The PDK used here is IHP SG13G2 with a modified .lib file: the timing, capacitance and power values were changed, while the .lef, .gds and wire RC files are unchanged. All results below are for the modified .lib, and differ from what the original PDK gives.

==> config.mk <==
export PLATFORM = ihp-sg13g2
export DESIGN_NAME = radix5_input_loader
export DESIGN_NICKNAME = d
export VERILOG_FILES = /design/src/rtl/radix5_input_loader.sv
export SDC_FILE = /design/constraint.sdc
export NUM_CORES = 1
export LEC_CHECK = 0
export BUFFER_PORTS_ARGS = -buffer_cell sg13g2_buf_2
export CAP_MARGIN = 20
export CORE_ASPECT_RATIO = 2
export CORE_MARGIN = 35
export CORE_UTILIZATION = 45
export DETAILED_ROUTE_END_ITERATION = 7
export LIB_FILES = /design/modified/sg13g2_stdcell_typ_1p20V_25C.lib
export PLACE_DENSITY = 0.76
export SYNTH_ARGS = -nofsm -noshare
export SYNTH_HDL_FRONTEND = slang
export SYNTH_SLANG_ARGS = --single-unit
==> constraint.sdc <==
create_clock -name clk -period 1.3 [get_ports clk]
set_input_delay 0.26 -clock clk [delete_from_list [all_inputs] [get_ports clk]]
set_output_delay 0.26 -clock clk [all_outputs]
set_load 0.01 [all_outputs]
==> src/rtl/radix5_input_loader.sv <==
// Serial-to-parallel loader: groups five accepted complex samples into one frame (points a..e)
// for the first radix-5 butterfly. Define RADIX5_DOUBLE_BUF_EN for separate collect/output banks.
module radix5_input_loader #(
    parameter int DW = 32
) (
    input  logic          clk,
    input  logic          rst_n,
    input  logic          in_valid,
    output logic          in_ready,
    input  logic          in_sop,
    input  logic [DW-1:0] in_re,
    input  logic [DW-1:0] in_img,
    output logic          out_valid,
    input  logic          out_ready,
    output logic [DW-1:0] a_re,
    output logic [DW-1:0] a_img,
    output logic [DW-1:0] b_re,
    output logic [DW-1:0] b_img,
    output logic [DW-1:0] c_re,
    output logic [DW-1:0] c_img,
    output logic [DW-1:0] d_re,
    output logic [DW-1:0] d_img,
    output logic [DW-1:0] e_re,
    output logic [DW-1:0] e_img,
    output logic          frame_err
);
    localparam logic [2:0] LAST_IDX = 3'd4;

    logic [2:0]    idx_q, idx_d;
    logic          in_ready_q, in_ready_d;
    logic          out_valid_q, out_valid_d;
    logic          frame_err_q, frame_err_d;
    logic [DW-1:0] col_re_q [5];
    logic [DW-1:0] col_im_q [5];
    logic          accept, restart, frame_done;
    logic [2:0]    slot;

    assign accept     = in_valid && in_ready_q;
    assign restart    = accept && in_sop;
    assign frame_done = accept && !in_sop && (idx_q == LAST_IDX);
    assign slot       = in_sop ? 3'd0 : idx_q;

    always_comb begin
        // NOTE: default assignment first so every path drives idx_d and no latch is inferred.
        idx_d = idx_q;
        if (restart) begin
            idx_d = 3'd1;
        end else if (accept) begin
            idx_d = (idx_q == LAST_IDX) ? 3'd0 : idx_q + 3'd1;
        end
    end

    // A restart with a partially filled frame discards it and latches the error.
    assign frame_err_d = frame_err_q || (restart && (idx_q != 3'd0));

    always_ff @(posedge clk or negedge rst_n) begin
        if (!rst_n) begin
            idx_q       <= 3'd0;
            in_ready_q  <= 1'b1;
            out_valid_q <= 1'b0;
            frame_err_q <= 1'b0;
        end else begin
            // NOTE: non-blocking assignments so every register samples pre-edge values.
            idx_q       <= idx_d;
            in_ready_q  <= in_ready_d;
            out_valid_q <= out_valid_d;
            frame_err_q <= frame_err_d;
        end
    end

    always_ff @(posedge clk or negedge rst_n) begin
        if (!rst_n) begin
            // NOTE: this bank is reset on purpose; it may drive a..e, which must read zero after reset.
            for (int i = 0; i < 5; i++) begin
                col_re_q[i] <= '0;
                col_im_q[i] <= '0;
            end
        end else if (accept) begin
            for (int i = 0; i < 5; i++) begin
                if (slot == 3'(i)) begin
                    col_re_q[i] <= in_re;
                    col_im_q[i] <= in_img;
                end
            end
        end
    end

`ifdef RADIX5_DOUBLE_BUF_EN
    typedef enum logic {COLLECT, PEND} state_e;

    state_e        state_q, state_d;
    logic          out_free, load_direct, load_pend;
    logic [DW-1:0] out_re_q [5];
    logic [DW-1:0] out_im_q [5];

    assign out_free = !out_valid_q || out_ready;

    always_ff @(posedge clk or negedge rst_n) begin
        if (!rst_n) begin
            state_q <= COLLECT;
        end else begin
            state_q <= state_d;
        end
    end

    always_comb begin
        state_d = state_q;
        unique case (state_q)
            COLLECT: if (frame_done && !out_free) state_d = PEND;
            PEND:    if (out_valid_q && out_ready) state_d = COLLECT;
        endcase
    end

    always_comb begin
        load_direct = (state_q == COLLECT) && frame_done && out_free;
        load_pend   = (state_q == PEND) && out_valid_q && out_ready;
        in_ready_d  = (state_d == COLLECT);
        out_valid_d = load_direct || load_pend || (out_valid_q && !out_ready);
    end

    // A direct load takes point e straight from the input, since its slot is written this same edge.
    always_ff @(posedge clk or negedge rst_n) begin
        if (!rst_n) begin
            for (int i = 0; i < 5; i++) begin
                out_re_q[i] <= '0;
                out_im_q[i] <= '0;
            end
        end else if (load_direct) begin
            for (int i = 0; i < 4; i++) begin
                out_re_q[i] <= col_re_q[i];
                out_im_q[i] <= col_im_q[i];
            end
            out_re_q[4] <= in_re;
            out_im_q[4] <= in_img;
        end else if (load_pend) begin
            for (int i = 0; i < 5; i++) begin
                out_re_q[i] <= col_re_q[i];
                out_im_q[i] <= col_im_q[i];
            end
        end
    end

    assign a_re  = out_re_q[0];
    assign a_img = out_im_q[0];
    assign b_re  = out_re_q[1];
    assign b_img = out_im_q[1];
    assign c_re  = out_re_q[2];
    assign c_img = out_im_q[2];
    assign d_re  = out_re_q[3];
    assign d_img = out_im_q[3];
    assign e_re  = out_re_q[4];
    assign e_img = out_im_q[4];
`else
    // The collect bank is the output; input stalls while a frame is presented.
    assign out_valid_d = frame_done || (out_valid_q && !out_ready);
    assign in_ready_d  = !out_valid_d;

    assign a_re  = col_re_q[0];
    assign a_img = col_im_q[0];
    assign b_re  = col_re_q[1];
    assign b_img = col_im_q[1];
    assign c_re  = col_re_q[2];
    assign c_img = col_im_q[2];
    assign d_re  = col_re_q[3];
    assign d_img = col_im_q[3];
    assign e_re  = col_re_q[4];
    assign e_img = col_im_q[4];
`endif

    assign in_ready  = in_ready_q;
    assign out_valid = out_valid_q;
    assign frame_err = frame_err_q;

endmodule

==> ihp-sg13g2_excerpts/config.mk <==
# Excerpt of ihp-sg13g2/config.mk
# A value set with ?= is a default, which the design's own settings replace.
export DONT_USE_CELLS += \
sg13g2_lgcp_1 \
sg13g2_sighold \
sg13g2_slgcp_1 \
sg13g2_dfrbp_2
export CORE_MARGIN ?= 17.5
export PLACE_DENSITY ?= 0.65
export MIN_ROUTING_LAYER    ?= Metal2
export MAX_ROUTING_LAYER    ?= Metal5
==> ihp-sg13g2_excerpts/tech.lef <==
# Excerpt of ihp-sg13g2/lef/sg13g2_tech.lef
LAYER Metal1
  TYPE ROUTING ;
  DIRECTION HORIZONTAL ;
  PITCH 0.42 ;
  WIDTH 0.16 ;
END Metal1
LAYER Metal2
  TYPE ROUTING ;
  DIRECTION VERTICAL ;
  PITCH 0.48 ;
  WIDTH 0.20 ;
END Metal2
LAYER Metal3
  TYPE ROUTING ;
  DIRECTION HORIZONTAL ;
  PITCH 0.42 ;
  WIDTH 0.20 ;
END Metal3
LAYER Metal4
  TYPE ROUTING ;
  DIRECTION VERTICAL ;
  PITCH 0.48 ;
  WIDTH 0.20 ;
END Metal4
LAYER Metal5
  TYPE ROUTING ;
  DIRECTION HORIZONTAL ;
  PITCH 0.42 ;
  WIDTH 0.20 ;
END Metal5
# Excerpt of ihp-sg13g2/lef/sg13g2_stdcell.lef
SITE CoreSite
  CLASS CORE ;
  SIZE 0.48 BY 3.78 ;
END CoreSite
==> ihp-sg13g2_excerpts/setRC.tcl <==
# Excerpt of ihp-sg13g2/setRC.tcl
# Resistance in kohm and capacitance in pF, per um of wire. Final timing uses extracted values instead.
set_layer_rc -layer Metal2 -resistance 2.53519E-03 -capacitance 1.69121E-04
set_layer_rc -layer Metal3 -resistance 1.54329E-03 -capacitance 1.82832E-04
set_layer_rc -layer Metal4 -resistance 6.31424E-04 -capacitance 1.66454E-04
set_layer_rc -layer Metal5 -resistance 6.84051E-04 -capacitance 8.57431E-05
set_wire_rc -signal -resistance 2.07259E-03 -capacitance 1.73072E-04
set_wire_rc -clock -resistance 2.48603E-03 -capacitance 1.44812E-04
==> ihp-sg13g2_excerpts/modified/cells.lib <==
/* modified .lib: these are not the original PDK's values */
/* Excerpt of the modified library that the flow read. Cells: for some kinds of gate, the type with
   the most total area after synthesis of the first run. It also covers part of the worst setup path
   after layout of the first run. Delay tables are given for some arcs of that path, cut to the rows
   and columns near its slews and loads. Of an arc's conditions, only those that set its delay on
   the path are kept. The other tables are samples, cut to their first index points. Everything else
   is left out. */
/* /design/modified/sg13g2_stdcell_typ_1p20V_25C.lib (modified) */
library (sg13g2_stdcell_typ_1p20V_25C) {
  delay_model : table_lookup;
  capacitive_load_unit (1,pf);
  leakage_power_unit : "1pW";
  time_unit : "1ns";
  voltage_unit : "1V";
  nom_voltage : 1.2;
  power_lut_template (POWER_7x7ds1) {
    variable_1 : input_transition_time;
    variable_2 : total_output_net_capacitance;
  }
  lu_table_template (TIMING_DELAY_7x7ds1) {
    variable_1 : input_net_transition;
    variable_2 : total_output_net_capacitance;
  }
  power_lut_template (passive_POWER_7x1ds1) {
    variable_1 : input_transition_time;
  }
  cell (sg13g2_a22oi_1) {
    area : 10.8486;
    cell_leakage_power : 101.371;
    pin (Y) {
      direction : "output";
      function : "!((A1*A2)+(B1*B2))";
      timing () {
        related_pin : "A1";
        timing_sense : negative_unate;
        timing_type : combinational;
        cell_rise (TIMING_DELAY_7x7ds1) {
          index_1 ("0.0186, 0.0966");
          index_2 ("0.001, 0.0234, 0.039");
          values ( \
            "0.0773277, 0.265336, 0.39431", \
            "0.1173, 0.312964, 0.442471" \
          );
        }
      }
    }
    pin (A1) {
      direction : "input";
      capacitance : 0.00350708;
    }
    pin (A2) {
      direction : "input";
      capacitance : 0.00349813;
    }
    pin (B1) {
      direction : "input";
      capacitance : 0.00343279;
    }
    pin (B2) {
      direction : "input";
      capacitance : 0.00340739;
    }
  }
  cell (sg13g2_and2_1) {
    area : 9.072;
    cell_leakage_power : 123.849;
    pin (X) {
      direction : "output";
      function : "(A*B)";
      timing () {
        related_pin : "A";
        timing_sense : positive_unate;
        timing_type : combinational;
        cell_rise (TIMING_DELAY_7x7ds1) {
          index_1 ("0.0186, 0.0966, 0.174");
          index_2 ("0.001, 0.0234");
          values ( \
            "0.0596677, 0.121574", \
            "0.0886385, 0.151421", \
            "0.10765, 0.171176" \
          );
        }
      }
    }
    pin (A) {
      direction : "input";
      capacitance : 0.0020849;
    }
    pin (B) {
      direction : "input";
      capacitance : 0.00207962;
    }
  }
  cell (sg13g2_buf_4) {
    area : 14.5152;
    pin (X) {
      direction : "output";
      function : "A";
      timing () {
        related_pin : "A";
        timing_sense : positive_unate;
        timing_type : combinational;
        cell_fall (TIMING_DELAY_7x7ds1) {
          index_1 ("0.0186, 0.0966");
          index_2 ("0.001, 0.0936, 0.156");
          values ( \
            "0.0849247, 0.172239, 0.2204", \
            "0.135789, 0.224475, 0.27285" \
          );
        }
      }
    }
    pin (A) {
      direction : "input";
      capacitance : 0.00310981;
    }
  }
  cell (sg13g2_buf_8) {
    area : 23.5872;
    cell_leakage_power : 533.371;
    pin (X) {
      direction : "output";
      function : "A";
      internal_power () {
        related_pin : "A";
        rise_power (POWER_7x7ds1) {
          index_1 ("0.0186, 0.0966, 0.174");
          index_2 ("0.001, 0.1872, 0.312");
          values ( \
            "0.0254651, 0.0283776, 0.0285249", \
            "0.0249635, 0.0269788, 0.0276756", \
            "0.025277, 0.026557, 0.0267161" \
          );
        }
      }
    }
    pin (A) {
      direction : "input";
      capacitance : 0.00719526;
    }
  }
  cell (sg13g2_dfrbpq_1) {
    area : 48.9888;
    cell_leakage_power : 393.097;
    pin (Q) {
      direction : "output";
      function : "IQ";
    }
    pin (CLK) {
      direction : "input";
      capacitance : 0.00254811;
      internal_power () {
        rise_power (passive_POWER_7x1ds1) {
          index_1 ("0.0186, 0.0966, 0.174");
          values ( \
            "0.00839557, 0.00810198, 0.00812204" \
          );
        }
      }
    }
    pin (D) {
      direction : "input";
      capacitance : 0.00130605;
    }
    pin (RESET_B) {
      direction : "input";
      capacitance : 0.00467973;
    }
    ff (IQ,IQN) {
      clear : "RESET_B'";
      clocked_on : "CLK";
      next_state : "D";
    }
  }
  cell (sg13g2_dfrbpq_2) {
    area : 50.8032;
    pin (Q) {
      direction : "output";
      function : "IQ";
      timing () {
        related_pin : "CLK";
        timing_sense : non_unate;
        timing_type : rising_edge;
        cell_rise (TIMING_DELAY_7x7ds1) {
          index_1 ("0.0186, 0.0966, 0.174");
          index_2 ("0.001, 0.0468");
          values ( \
            "0.180877, 0.258385", \
            "0.22143, 0.298928", \
            "0.249172, 0.326652" \
          );
        }
      }
    }
    pin (CLK) {
      direction : "input";
      capacitance : 0.00255674;
    }
    pin (D) {
      direction : "input";
      capacitance : 0.00130942;
    }
    pin (RESET_B) {
      direction : "input";
      capacitance : 0.00472026;
    }
    ff (IQ,IQN) {
      clear : "RESET_B'";
      clocked_on : "CLK";
      next_state : "D";
    }
  }
  cell (sg13g2_inv_1) {
    area : 5.4432;
    cell_leakage_power : 48.5125;
    pin (Y) {
      direction : "output";
      function : "!(A)";
    }
    pin (A) {
      direction : "input";
      capacitance : 0.00223661;
    }
  }
  cell (sg13g2_inv_4) {
    area : 10.8864;
    pin (Y) {
      direction : "output";
      function : "!(A)";
      timing () {
        related_pin : "A";
        timing_sense : negative_unate;
        timing_type : combinational;
        cell_fall (TIMING_DELAY_7x7ds1) {
          index_1 ("0.0186, 0.0966");
          index_2 ("0.001, 0.0936, 0.156");
          values ( \
            "0.026186, 0.116104, 0.172178", \
            "0.0514883, 0.18946, 0.250461" \
          );
        }
      }
    }
    pin (A) {
      direction : "input";
      capacitance : 0.00875246;
    }
  }
  cell (sg13g2_mux2_1) {
    area : 18.144;
    cell_leakage_power : 226.632;
    pin (X) {
      direction : "output";
      function : "(!S*A0)+(S*A1)";
      timing () {
        related_pin : "S";
        timing_sense : negative_unate;
        timing_type : combinational;
        when : "(A0 * !A1)";
        cell_rise (TIMING_DELAY_7x7ds1) {
          index_1 ("0.0186, 0.0966");
          index_2 ("0.001, 0.0234, 0.039");
          values ( \
            "0.10285, 0.164476, 0.203353", \
            "0.132488, 0.194206, 0.233096" \
          );
        }
      }
      internal_power () {
        related_pin : "S";
        rise_power (POWER_7x7ds1) {
          index_1 ("0.0186, 0.0966, 0.174");
          index_2 ("0.001, 0.0234");
          values ( \
            "0.00517376, 0.0053907", \
            "0.0051217, 0.00532764", \
            "0.00510391, 0.0052695" \
          );
        }
      }
    }
    pin (A0) {
      direction : "input";
      capacitance : 0.00239127;
    }
    pin (A1) {
      direction : "input";
      capacitance : 0.00248076;
    }
    pin (S) {
      direction : "input";
      capacitance : 0.00434327;
    }
  }
  cell (sg13g2_nand4_1) {
    area : 10.8864;
    cell_leakage_power : 83.3303;
    pin (Y) {
      direction : "output";
      function : "!(A*B*C*D)";
      timing () {
        related_pin : "A";
        timing_sense : negative_unate;
        timing_type : combinational;
        cell_rise (TIMING_DELAY_7x7ds1) {
          index_1 ("0.0186, 0.0966");
          index_2 ("0.001, 0.0234");
          values ( \
            "0.0242564, 0.0807696", \
            "0.0467475, 0.119258" \
          );
        }
      }
    }
    pin (A) {
      direction : "input";
      capacitance : 0.00304329;
    }
    pin (B) {
      direction : "input";
      capacitance : 0.00319096;
    }
    pin (C) {
      direction : "input";
      capacitance : 0.00321081;
    }
    pin (D) {
      direction : "input";
      capacitance : 0.0031793;
    }
  }
  cell (sg13g2_nor4_2) {
    area : 21.7728;
    cell_leakage_power : 183.572;
    pin (Y) {
      direction : "output";
      function : "!(A+B+C+D)";
      timing () {
        related_pin : "A";
        timing_sense : negative_unate;
        timing_type : combinational;
        cell_rise (TIMING_DELAY_7x7ds1) {
          index_1 ("0.0186, 0.0966");
          index_2 ("0.001, 0.0468, 0.078");
          values ( \
            "0.100084, 0.347503, 0.513445", \
            "0.122994, 0.370908, 0.537446" \
          );
        }
      }
    }
    pin (A) {
      direction : "input";
      capacitance : 0.00673789;
    }
    pin (B) {
      direction : "input";
      capacitance : 0.00668908;
    }
    pin (C) {
      direction : "input";
      capacitance : 0.00663631;
    }
    pin (D) {
      direction : "input";
      capacitance : 0.00647474;
    }
  }
  cell (sg13g2_o21ai_1) {
    area : 9.072;
    cell_leakage_power : 70.9184;
    pin (Y) {
      direction : "output";
      function : "!((A1+A2)*B1)";
      timing () {
        related_pin : "A1";
        timing_sense : negative_unate;
        timing_type : combinational;
        cell_rise (TIMING_DELAY_7x7ds1) {
          index_1 ("0.0186, 0.0966, 0.174");
          index_2 ("0.001, 0.0234");
          values ( \
            "0.0574837, 0.192319", \
            "0.0819995, 0.220188", \
            "0.0979402, 0.244038" \
          );
        }
      }
    }
    pin (A1) {
      direction : "input";
      capacitance : 0.00310183;
    }
    pin (A2) {
      direction : "input";
      capacitance : 0.00307335;
    }
    pin (B1) {
      direction : "input";
      capacitance : 0.00295286;
    }
  }
  cell (sg13g2_or4_1) {
    area : 14.5152;
    cell_leakage_power : 94.3228;
    pin (X) {
      direction : "output";
      function : "(A+B+C+D)";
      timing () {
        related_pin : "A";
        timing_sense : positive_unate;
        timing_type : combinational;
        cell_fall (TIMING_DELAY_7x7ds1) {
          index_1 ("0.0186, 0.0966, 0.174");
          index_2 ("0.001, 0.0234, 0.039");
          values ( \
            "0.186325, 0.273292, 0.314355", \
            "0.21251, 0.299456, 0.341238", \
            "0.231399, 0.318971, 0.360401" \
          );
        }
      }
    }
    pin (A) {
      direction : "input";
      capacitance : 0.00305366;
    }
    pin (B) {
      direction : "input";
      capacitance : 0.00294664;
    }
    pin (C) {
      direction : "input";
      capacitance : 0.00290798;
    }
    pin (D) {
      direction : "input";
      capacitance : 0.0028111;
    }
  }
}
Results with the modified .lib:
; Word-level counts from Yosys, hierarchy flattened
; Index checks and enable logic that the tools add are counted.
[totals]
ff_bits = 326
inputBits = 69
output_inout_bits = 323
wordCells = 43
[op_classes]
n_addsub = 1
n_eq_ne = 5
mux = 4
reduce_logical = 19
[ops]
columns = cell, n
row1 = $mux W3, 4
row2 = $reduce_and A2 Y1, 5
row3 = $eq A3 B2 Y1 const B, 2
row4 = $eq A3 B3 Y1 const B, 2
row5 = $logic_and A1 B1 Y1, 6
row6 = $add A3 B1 Y3 const B, 1
row7 = $eq A3 B1 Y1 const B, 1
row8 = $logic_not A1 Y1, 3
row9 = $logic_not A3 Y1, 1
row10 = $reduce_bool A3 Y1, 1
row11 = $logic_or A1 B1 Y1, 2
row12 = $reduce_bool A2 Y1, 1

; Depth between registers and ports, before layout
; Gate-level depths: netlist of the first run.
[depth]
depth_word = 5
depth_mapped = 7
depth_no_buf = 3

; Least setup slack after synthesis of the first run
; Ideal clock, no wire load.
[synth_timing]
path_kind = input to register
start = input port in_valid
end = register col_im_q (netlist bit e_img[25])
setup_time_ps = 126
t_arrival_ps = 966
required_ps = 1174
slack_ps = 207
path_stages = 6
path_buffers = 3
path_cell_list = nor2b_2 -> nand4_1 -> buf_4 -> buf_16 -> buf_8 -> mux2_1
[synth_between]
elab_chain_cells = 2
[synth_rtl]
columns = item, line_no
row1 = start: declaration, 8  ; input logic in_valid,
row2 = $logic_and A1 B1 Y1, 38  ; assign accept = in_valid && in_ready_q;
row3 = $reduce_and A2 Y1 (no line), --
row4 = end signal: indexed assignment, 82  ; col_im_q[i] <= in_img;
row5 = end: declaration, 34  ; logic [DW-1:0] col_im_q [5];
; Every way passes these cells.
; A chain may end at the register's enable or synchronous reset.

; Final worst setup path of the first run
[layout_timing]
start = register idx_q[1]
end = register col_re_q (netlist bit d_re[26])
[layout_between]
elab_chain_cells = 3
[layout_rtl]
columns = item, line_no
row1 = start: declaration, 29  ; logic [2:0] idx_q, idx_d;
row2 = start signal: assignment, 64  ; idx_q <= idx_d;
row3 = $mux W3, 41  ; assign slot = in_sop ? 3'd0 : idx_q;
row4 = $eq A3 B2 Y1, 80  ; if (slot == 3'(i)) begin
row5 = $reduce_and A2 Y1 (no line), --
row6 = end signal: indexed assignment, 81  ; col_re_q[i] <= in_re;
row7 = end: declaration, 33  ; logic [DW-1:0] col_re_q [5];
; Every way passes these cells.

; Cells and area after synthesis of the first run, for the excerpt's cell types
[synth_cells_by_type]
columns = lib_cell, n, area_um2
row1 = dfrbpq_1, 326, 15970.3
row2 = mux2_1, 321, 5824.2
row3 = buf_8, 24, 566.1
row4 = buf_4, 13, 188.7
row5 = o21ai_1, 6, 54.4
row6 = inv_1, 4, 21.8
row7 = nand4_1, 2, 21.8
row8 = nor4_2, 1, 21.8
row9 = or4_1, 1, 14.5
row10 = inv_4, 1, 10.9
row11 = a22oi_1, 1, 10.8
row12 = and2_1, 1, 9.1
row13 = other types (10), 13, 161.5
row14 = total, 714, 22875.9

; Slew, load and delay along the final worst setup path of the first run
; Loads are pin plus wire capacitance. Wire resistance can move a delay away from a plain table lookup.
[layout_path_start]
path_kind = register to register
launch_clock_arrival_ns = 0.3748
[layout_arcs]
columns = lib_cell, arc, edges, input_wire_delay_ns, input_slew_ns, output_load_pF, arc_delay_ns
row1 = dfrbpq_2, CLK->Q, rise->rise, 0.0000, 0.0361, 0.0377, 0.2519
row2 = inv_4, A->Y, rise->fall, 0.0003, 0.0936, 0.0226, 0.0822
row3 = or4_1, A->X, fall->fall, 0.0002, 0.0559, 0.0320, 0.3083
row4 = buf_8, A->X, fall->fall, 0.0007, 0.1292, 0.0840, 0.1888
row5 = buf_4, A->X, fall->fall, 0.0021, 0.0672, 0.0401, 0.1532
row6 = mux2_1, S->X, fall->rise, 0.0012, 0.0612, 0.0029, 0.1243
[layout_capture]
t_arrival_ns = 1.4881
required_ns = 1.5489
slack_ns = 0.0609

Results with the modified .lib:
==> run_results.csv, run 1 <==
group,metric,value,unit
outcome,status,"complete, no violations",
route,metal3_length,26700,um
power_and_ir_drop,power_density,1030,nW/um2
power_and_ir_drop,comb_power_share,0.235,
floorplan,start_util,0.458,
final_layout,multiInputGateArea,6070,um2
route,drc,0,
synthesis,syn_inst,714,
final_layout,drive_above_1_share,0.421,
floorplan,fp.dieArea,89200,um2
power_and_ir_drop,seq_power_share,0.534,
sta,fmax,0.807,GHz
synthesis,synth_top_cell_by_area,"dfrbpq_1",
cts,cts_num_sinks,326,
route,drt_wl_total,58300,um
synthesis,synth_commonest_cells,"326 x dfrbpq_1, 321 x mux2_1, 24 x buf_8",
placed_design,placement.io_buffers,391,
sta,relSlewSlack,0.853,
route,wl_metal2,30500,um
synthesis,synth_cell_type_count,22,
synthesis,yosysMostFrequentCell,"dfrbpq_1",
sta,fin_crit_sh,0.953,
synthesis,ys_seq_elements,326,
global_routing,grt_pass1_wl,80300,um
placed_design,place_ws,-0.292,ns
power_and_ir_drop,power.switching,8.29,mW
cts,cts_buffers,50,
global_routing,grt_antenna_before_repair,0,
synthesis,syn_area,22900,um2
route,dr_wl_metal4,1050,um
setup_path,criticalPathCategory,"reg2reg",
sta,drv_fanout,0,
sta,fin_ws,0.0609,ns
cts,clk_latency,0.37,ns
floorplan,die_x,229,um
cts,htree_num_levels,3,
cts,cts_tree,"built",
floorplan,nWellTaps,0,
route,routedWlPerCell,45.1,um
power_and_ir_drop,sw_frac_of_total,0.270,
job,max_cap_violations,0,
synthesis,yosys_warnings,1,
sta,rsz0062_at_grt,"true",
sta,hold_viol,0,
floorplan,fp-row-count,83,
placed_design,gp_congestion,0.604,
setup_path,cp_slowest_cell,"or4_1",
power_and_ir_drop,p_leak,1400,nW
synthesis,yosys.area.top_type_share,0.698,
synthesis,synth-seq-area-share,0.698,
final_layout,syn2layout_area_growth,30.8,%
floorplan,dieHeight,389,um
min_path,min_path_type,"in2reg",
power_and_ir_drop,clockPowerShare,0.231,
power_and_ir_drop,ir_drop,0.00745,V
final_layout,ff_latch_area,16000,um2
global_routing,grt_pass1_vias,8576,
route,viasPerCell,6.10,
cts,cts_root_buffer,"buf_16",
global_routing,grt_start_max_net_pins,9,
synthesis,synth.area.top_cells,"dfrbpq_1 70%, mux2_1 25%, buf_8 2.5%",
setup_path,critPathCaptureType,"flip-flop",
final_layout,fillers,2283,
route,drt_pass1_iterations,4,
final_layout,final_util,0.598,
setup_path,critical_path_peak_fanout,8,
cts,clock_path_buffers,3,
global_routing,globalRoute.totalOverflow,0,
route,drtIter0Drc,380,
setup_path,cp-start-kind,"flip-flop",
route,ant_nets,0,
sta,finalCriticalPeriod,1.24,ns
setup_path,max_stage_delay,0.31,ns
sta,worst_slew_pin_slew,0.367,ns
sta,timing.final.max_slew_violations,0,
setup_path,arrival,1.49,ns
setup_path,crit_chain,"inv_4, or4_1, buf_8, buf_4, mux2_1",
synthesis,synth_ff_type,"dfrbpq_1",
route,vias,7884,
floorplan,pin_count,392,
power_and_ir_drop,p_int,22.4,mW
synthesis,syn_area_per_cell,32.0,um2
setup_path,required,1.55,ns
sta,setup_viol,0,
synthesis,synth_nets,783,
placed_design,dp_hpwl,47900,um
sta,final.setup_skew,0.00802,ns
global_routing,grtUsageTotal,0.0840,
cts,cts.clk_slew.worst_paths,0.04,ns
floorplan,core_area,50000,um2
final_layout,nets,1355,
per-stage QoR:
stage                TNS (ns)  hold WS [ns]  instance area, um2  power [mW]  instances
global route        -0.000651        0.0569               29900        32.2       1292
global placement       -43.99         0.302               26900        23.6       1229
detailed placement     -62.66         0.310               26900        23.8       1229
CTS                  -0.00385       0.00603               29700        31.0       1289
finish                      0         0.125               29900        30.7       1293
floorplan                   0         0.317               22900        19.1        714
per-layer routing:
| layer | share of wire | track usage | up-vias |
|---|---|---|---|
| Metal5 | 0 | 0 | - |
| Metal1 | - | - | 3982 |
| Metal2 | 0.52 | 0.205 | 3786 |
| Metal3 | 0.46 | 0.136 | 116 |
| Metal4 | 0.018 | 0.000997 | 0 |
repair_timing:
item                       4_1_cts  5_1_grt
hold endpoints to repair         0        2
setup endpoints to repair      185      226
pin swaps                        2        3
gates cloned                     0        0
gates resized for setup         28       33
hold buffers                     0        1
setup buffers                    2        2
layout make-up:
cell class                      instances  share of cell area
Inverter                                5             0.00109
Sequential cell                       326               0.534
Timing Repair Buffer                  559               0.175
Antenna cell                            1            0.000182
Clock buffer                           57              0.0864
Multi-Input combinational cell        344               0.203
Clock inverter                          1            0.000243
kinds of logic (layout without fill, tap and decap cells):
| logic type | Yosys count | in the layout | share of synthesized area |
|---|---|---|---|
| mux | 321 | 321 | 0.255 |
| other cells | 0 | 1 | 0 |
| simple gates | 16 | 16 | 0.00761 |
| flops | 326 | 326 | 0.698 |
| buf+inv | 44 | 622 | 0.0368 |
| compound gates | 7 | 7 | 0.00285 |
critical path, delay by kind of cell (launching register included):
family,cells,cell delay (ns)
buffers and inverters,3,0.42
AND/OR/NAND/NOR,1,0.31
flip-flops,1,0.25
multiplexers,1,0.12
cell usage in the layout, fill, tap and decap left out:
master / instances
nor2b_2: 1
o21ai_1: 6
inv_2: 1
or4_1: 1
buf_4: 18
nand4_1: 2
buf_16: 57
nor4_2: 1
inv_1: 4
dfrbpq_2: 3
antennanp: 1
nor3_1: 1
inv_4: 1
buf_1: 81
nand3_1: 2
buf_2: 444
nor2b_1: 2
nand2b_2: 2
dlygate4sd3_1: 1
nor2_2: 1
nand2_1: 2
a22oi_1: 1
mux2_1: 321
and2_1: 1
buf_8: 15
dfrbpq_1: 323
worst paths after layout:
check	cells past startpoint	slack, ns	start	to
worst max-delay path	5	0.06	idx_q[1]$_DFFE_PN0P_	d_re[26]$_DFFE_PN0P_
worst min-delay path	2	0.13	in_re[29]	d_re[29]$_DFFE_PN0P_
worst max register to register	5	0.06	idx_q[1]$_DFFE_PN0P_	d_re[26]$_DFFE_PN0P_
worst min register to register	1	0.32	c_re[24]$_DFFE_PN0P_	c_re[24]$_DFFE_PN0P_
max in group asynchronous	4	0.29	rst_n	e_img[26]$_DFFE_PN0P_
min in group asynchronous	2	0.45	rst_n	e_re[4]$_DFFE_PN0P_
power by group through the flow:
stage	registers (mW)	logic, mW	clock network, mW
after CTS	16.5	7.39	7.14
final	16.4	7.21	7.09
after floorplan	17.1	2.01	0
after detailed placement	16.5	7.31	0
after global placement	16.4	7.17	0
after global routing	16.8	7.96	7.48
(Power assumes the default switching activity.)
==> inputs of run 2 (changes only) <==
- MAX_ROUTING_LAYER: default -> Metal4
Results with the modified .lib:
==> run_results.csv, run 2 (same netlist as run 1, synthesis figures left out) <==
group,metric,value,unit
setup_path,arrival,1.49,ns
min_path,hold_depth,2,
setup_path,cp-start-kind,"flip-flop",
route,drt_pass1_iterations,6,
floorplan,fp.dieArea,89200,um2
final_layout,layout_commonest_cell,"buf_2",
setup_path,critical_path_peak_fanout,8,
sta,setup_viol,0,
placed_design,placement.io_buffers,391,
placed_design,dp_hpwl,47900,um
sta,fin_tns_setup,0,ns
floorplan,dieHeight,389,um
global_routing,grt_pass1_wl,80400,um
route,viasPerCell,6.08,
setup_path,critPathCaptureType,"flip-flop",
cts,htree_num_levels,3,
route,drt_wl_total,58200,um
setup_path,required,1.55,ns
final_layout,drive_above_1_share,0.420,
final_layout,fillers,2285,
min_path,min_to,"d_re[29]$_DFFE_PN0P_",
global_routing,grtUsageTotal,0.115,
sta,drv_fanout,0,
floorplan,die_x,229,um
power_and_ir_drop,power_density,1030,nW/um2
route,vias,7871,
sta,fin_ws,0.0593,ns
power_and_ir_drop,finalPower,30.7,mW
setup_path,reg2reg_depth,5,
sta,timing.final.max_slew_violations,0,
floorplan,nWellTaps,0,
sta,finalCriticalPeriod,1.24,ns
final_layout,final_cell_mix,"445 x buf_2, 323 x dfrbpq_1, 321 x mux2_1, 83 x buf_1, 57 x buf_16",
global_routing,globalRoute.totalOverflow,0,
cts,clk_latency,0.38,ns
sta,fin_worst_hold_slack,0.125,ns
setup_path,r2r_slack,0.06,ns
min_path,min_path_type,"in2reg",
job,max_cap_violations,0,
route,drtIter0Drc,353,
floorplan,fp-row-count,83,
route,routedWlPerCell,44.9,um
setup_path,r2r-start,"idx_q[1]$_DFFE_PN0P_",
setup_path,worst_r2r_endpoint,"d_re[26]$_DFFE_PN0P_",
floorplan,pin_count,392,
placed_design,gp_congestion,0.758,
sta,worst_slew_pin_slew,0.359,ns
sta,hold_viol,0,
cts,clock_path_buffers,3,
final_layout,nets,1357,
global_routing,grt_start_max_net_pins,9,
power_and_ir_drop,p_leak,1400,nW
power_and_ir_drop,ir_drop,0.00744,V
setup_path,criticalPathCategory,"reg2reg",
cts,cts_tree,"built",
route,ant_nets,0,
cts,cts.clk_slew.worst_paths,0.04,ns
sta,relSlewSlack,0.857,
outcome,status,"complete, no violations",
sta,fmax,0.806,GHz
final_layout,syn2layout_area_growth,30.8,%
cts,cts_num_sinks,326,
final_layout,final_util,0.598,
floorplan,core_area,50000,um2
placed_design,place_ws,-0.292,ns
global_routing,grt_pass1_vias,8614,
cts,cts_buffers,50,
route,drc,0,
sta,final.setup_skew,0.00915,ns
min_path,min-delay-start,"in_re[29]",
floorplan,start_util,0.458,
sta,fin_crit_sh,0.954,
global_routing,grt_antenna_before_repair,0,
cts,cts_root_buffer,"buf_16",
[run 2: cell types whose count changed in the layout (fill, tap and decap cells not counted), sizes merged]
cell | previous run | this run
buf | 615 | 617
[run 2: worst max-delay path by stage]
| stage | startpoint | to | cells after the start |
|---|---|---|---|
| after detailed placement | in_valid | b_re[1]$_DFFE_PN0P_ | 6 |
| after global placement | in_valid | d_re[10]$_DFFE_PN0P_ | 6 |
| final | idx_q[1]$_DFFE_PN0P_ | d_re[26]$_DFFE_PN0P_ | 5 |
| after CTS | in_ready$_DFF_PN1_ | d_img[17]$_DFFE_PN0P_ | 5 |
| after floorplan | in_valid | e_img[25]$_DFFE_PN0P_ | 6 |
| after global routing | in_ready$_DFF_PN1_ | d_img[11]$_DFFE_PN0P_ | 5 |
[run 2: where the power goes]
part           internal [mW]  switching (mW)
Clock                   4.38            2.70
Sequential              15.0            1.45
Combinational           3.09            4.12
[run 2: layer usage]
layer   vias to the layer above  routed length (um)  part of all wire  track usage
Metal1                     3979                   -                 -            -
Metal2                     3780               30400              0.52        0.204
Metal3                      112               26700              0.46        0.136
Metal4                        0                 997             0.017      0.00161
Metal5                        -                   0                 0            -
[run 2: area by class of cell]
cell class	count	area [um2]	area share
inverters	5	32.7	0.00109
clock buffers	57	2590	0.0864
repair buffers	561	5250	0.175
diodes	1	5.44	0.000182
flip-flops and latches	326	16000	0.534
clock inverters	1	7.26	0.000243
multi-input cells	344	6070	0.203
[run 2: critical path, cell delays in order (launching register included)]
cell	delay [ns]
dfrbpq_2	0.25
inv_4	0.08
or4_1	0.31
buf_8	0.19
buf_4	0.15
mux2_1	0.13
[run 2: stage by stage]
step,cell area [um2],std cells
floorplan,22900,714
global placement,26900,1229
detailed placement,26900,1229
CTS,29700,1289
global route,29900,1294
finish,29900,1295
[run 2: timing repair]
| item | in CTS | in global routing |
|---|---|---|
| endpoints found under the setup margin | 185 | 229 |
| hold endpoints to repair | 0 | 2 |
| setup buffers | 2 | 4 |
| hold buffers | 0 | 1 |
| pin swaps | 2 | 3 |
| resized for setup | 28 | 31 |
==> inputs of run 3 (changes only) <==
- PLACE_DENSITY: 0.76 -> 0.68
- SETUP_SLACK_MARGIN: default -> 0.05
Results with the modified .lib:
==> run_results.csv, run 3 (same netlist as run 1, synthesis figures left out) <==
group,metric,value,unit
min_path,min_path_type,"in2reg",
final_layout,design_area,30000,um2
sta,fin_tns_setup,0,ns
route,drt_pass1_iterations,4,
setup_path,cp-start-kind,"flip-flop",
sta,relSlewSlack,0.882,
cts,cts_num_sinks,326,
power_and_ir_drop,power_density,1030,nW/um2
global_routing,grt_antenna_before_repair,0,
final_layout,multiInputGateArea,6070,um2
route,viasPerCell,6.05,
setup_path,critical_path_peak_fanout,7,
placed_design,gp_congestion,0.759,
final_layout,drive_above_1_share,0.429,
floorplan,fp-row-count,83,
power_and_ir_drop,clockPowerShare,0.232,
global_routing,grtUsagemetal4,0.00157,
setup_path,r2r-start,"idx_q[0]$_DFFE_PN0P_",
setup_path,crit_chain,"nor2_2, nand4_1, buf_2, buf_4, buf_2, mux2_1",
floorplan,nWellTaps,0,
cts,cts.clk_slew.worst_paths,0.03,ns
cts,cts_buffers,50,
route,metal3_length,27200,um
floorplan,core_area,50000,um2
floorplan,die_x,229,um
route,dr_wl_metal4,782,um
min_path,min-delay-start,"out_ready",
cts,cts_root_buffer,"buf_16",
route,routedWlPerCell,44.8,um
global_routing,globalRoute.busiestLayer,"Metal2",
cts,ctsHoldBuffers,0,
power_and_ir_drop,p_int,22.4,mW
floorplan,pin_count,392,
job,max_cap_violations,0,
cts,clk_latency,0.38,ns
setup_path,reg2reg_depth,6,
route,drc,0,
sta,fin_crit_sh,0.962,
setup_path,required,1.55,ns
sta,worst_slew_pin_slew,0.297,ns
power_and_ir_drop,sw_frac_of_total,0.270,
sta,hold_viol,0,
global_routing,grtUsagemetal2,0.201,
final_layout,ff_latch_area,16000,um2
global_routing,grt_start_max_net_pins,9,
placed_design,placement.io_buffers,391,
setup_path,cp_slowest_cell,"dfrbpq_1",
setup_path,worst_r2r_endpoint,"e_img[25]$_DFFE_PN0P_",
setup_path,arrival,1.51,ns
cts,clock_path_buffers,3,
power_and_ir_drop,p_leak,1400,nW
final_layout,syn2layout_area_growth,31.1,%
global_routing,grt_use_metal3,0.136,
final_layout,nets,1359,
floorplan,start_util,0.458,
placed_design,dp_hpwl,47700,um
route,drt_wl_total,58100,um
final_layout,layout_commonest_cell,"buf_2",
final_layout,fillers,2294,
sta,finalCriticalPeriod,1.25,ns
route,wl_metal2,30000,um
sta,timing.final.max_slew_violations,0,
setup_path,criticalPathCategory,"reg2reg",
global_routing,grt_pass1_wl,79400,um
global_routing,grt_pass1_vias,8692,
outcome,status,"complete, no violations",
sta,drv_fanout,0,
global_routing,grtUsageTotal,0.114,
setup_path,max_stage_delay,0.24,ns
placed_design,dpl_cell_area,27000,um2
route,drtIter0Drc,290,
min_path,min_to,"in_ready$_DFF_PN1_",
floorplan,dieHeight,389,um
sta,rsz0062_at_grt,"true",
sta,setup_viol,0,
route,vias,7843,
sta,final.setup_skew,0.00815,ns
power_and_ir_drop,seq_power_share,0.532,
setup_path,critPathCaptureType,"flip-flop",
power_and_ir_drop,power.switching,8.30,mW
power_and_ir_drop,comb_power_share,0.236,
sta,fin_worst_hold_slack,0.0702,ns
global_routing,globalRoute.totalOverflow,0,
setup_path,path_common_cell,"buf_2",
floorplan,fp.dieArea,89200,um2
setup_path,r2r_slack,0.05,ns
power_and_ir_drop,ir_drop,0.00952,V
route,ant_nets,0,
cts,cts_tree,"built",
min_path,hold_depth,2,
sta,fmax,0.799,GHz
final_layout,diodes,0,
final_layout,final_cell_mix,"452 x buf_2, 323 x dfrbpq_1, 321 x mux2_1, 74 x buf_1, 57 x buf_16",
cts,htree_num_levels,3,
## run 3: cell count changes in the layout (fill, tap and decap cells not counted)
cell / previous run / this run
buf_4: 18 / 21
dlygate4sd3_1: 1 / 0
buf_1: 83 / 74
buf_2: 445 / 452
buf_8: 14 / 16
antennanp: 1 / 0
## run 3: worst max path at each step
stage                    startpoint  slack (ns)                    end  depth (start not counted)
6_report       idx_q[0]$_DFFE_PN0P_        0.05  e_img[25]$_DFFE_PN0P_                          6
5_1_grt        idx_q[0]$_DFFE_PN0P_       0.001  e_img[30]$_DFFE_PN0P_                          6
4_1_cts          in_ready$_DFF_PN1_        0.04  b_img[17]$_DFFE_PN0P_                          5
3_5_place_dp                 in_sop       -0.26  a_img[10]$_DFFE_PN0P_                          5
3_3_place_gp                 in_sop       -0.21   a_re[27]$_DFFE_PN0P_                          5
2_1_floorplan              in_valid        0.21  e_img[25]$_DFFE_PN0P_                          6
## run 3: critical path, delay by kind of cell (launching register included)
kind / cells / cell delay, ns
mux: 1 / 0.15
simple gates: 2 / 0.22
flops: 1 / 0.24
buf+inv: 3 / 0.52
## run 3: layer usage
metal	up-vias	share of wire
Metal1	3985	-
Metal2	3789	0.52
Metal3	69	0.47
Metal4	0	0.013
Metal5	-	0
## run 3: repair_timing
| item | CTS | global route |
|---|---|---|
| gates resized for setup | 40 | 31 |
| setup buffers | 3 | 2 |
| pin swaps | 2 | 2 |
| endpoints found under the setup margin | 240 | 225 |
## run 3: area by class of cell
| cell class | instances | area share |
|---|---|---|
| clock inverter | 1 | 0.000242 |
| sequential | 326 | 0.533 |
| multi-input combinational | 344 | 0.202 |
| clock buffer | 57 | 0.0862 |
| timing repair buffer | 563 | 0.177 |
| inverter | 5 | 0.00109 |
## run 3: through the flow
step | power (mW) | worst slack [ns] | utilization | instances
final | 30.7 | 0.0492 | 0.600 | 1296
after global routing | 32.2 | 0.00139 | 0.600 | 1296
after floorplan | 19.1 | 0.207 | - | 714
after detailed placement | 23.8 | -0.262 | 0.539 | 1233
after CTS | 31.0 | 0.0352 | 0.596 | 1294
after global placement | 23.7 | -0.215 | 0.539 | 1232
## run 3: power by group through the flow
stage               logic [mW]  registers, mW  clock network (mW)
global placement          7.27           16.4                   0
CTS                       7.44           16.4                7.19
global route              8.00           16.7                7.53
finish                    7.26           16.4                7.13
detailed placement        7.37           16.4                   0
floorplan                 2.01           17.1                   0
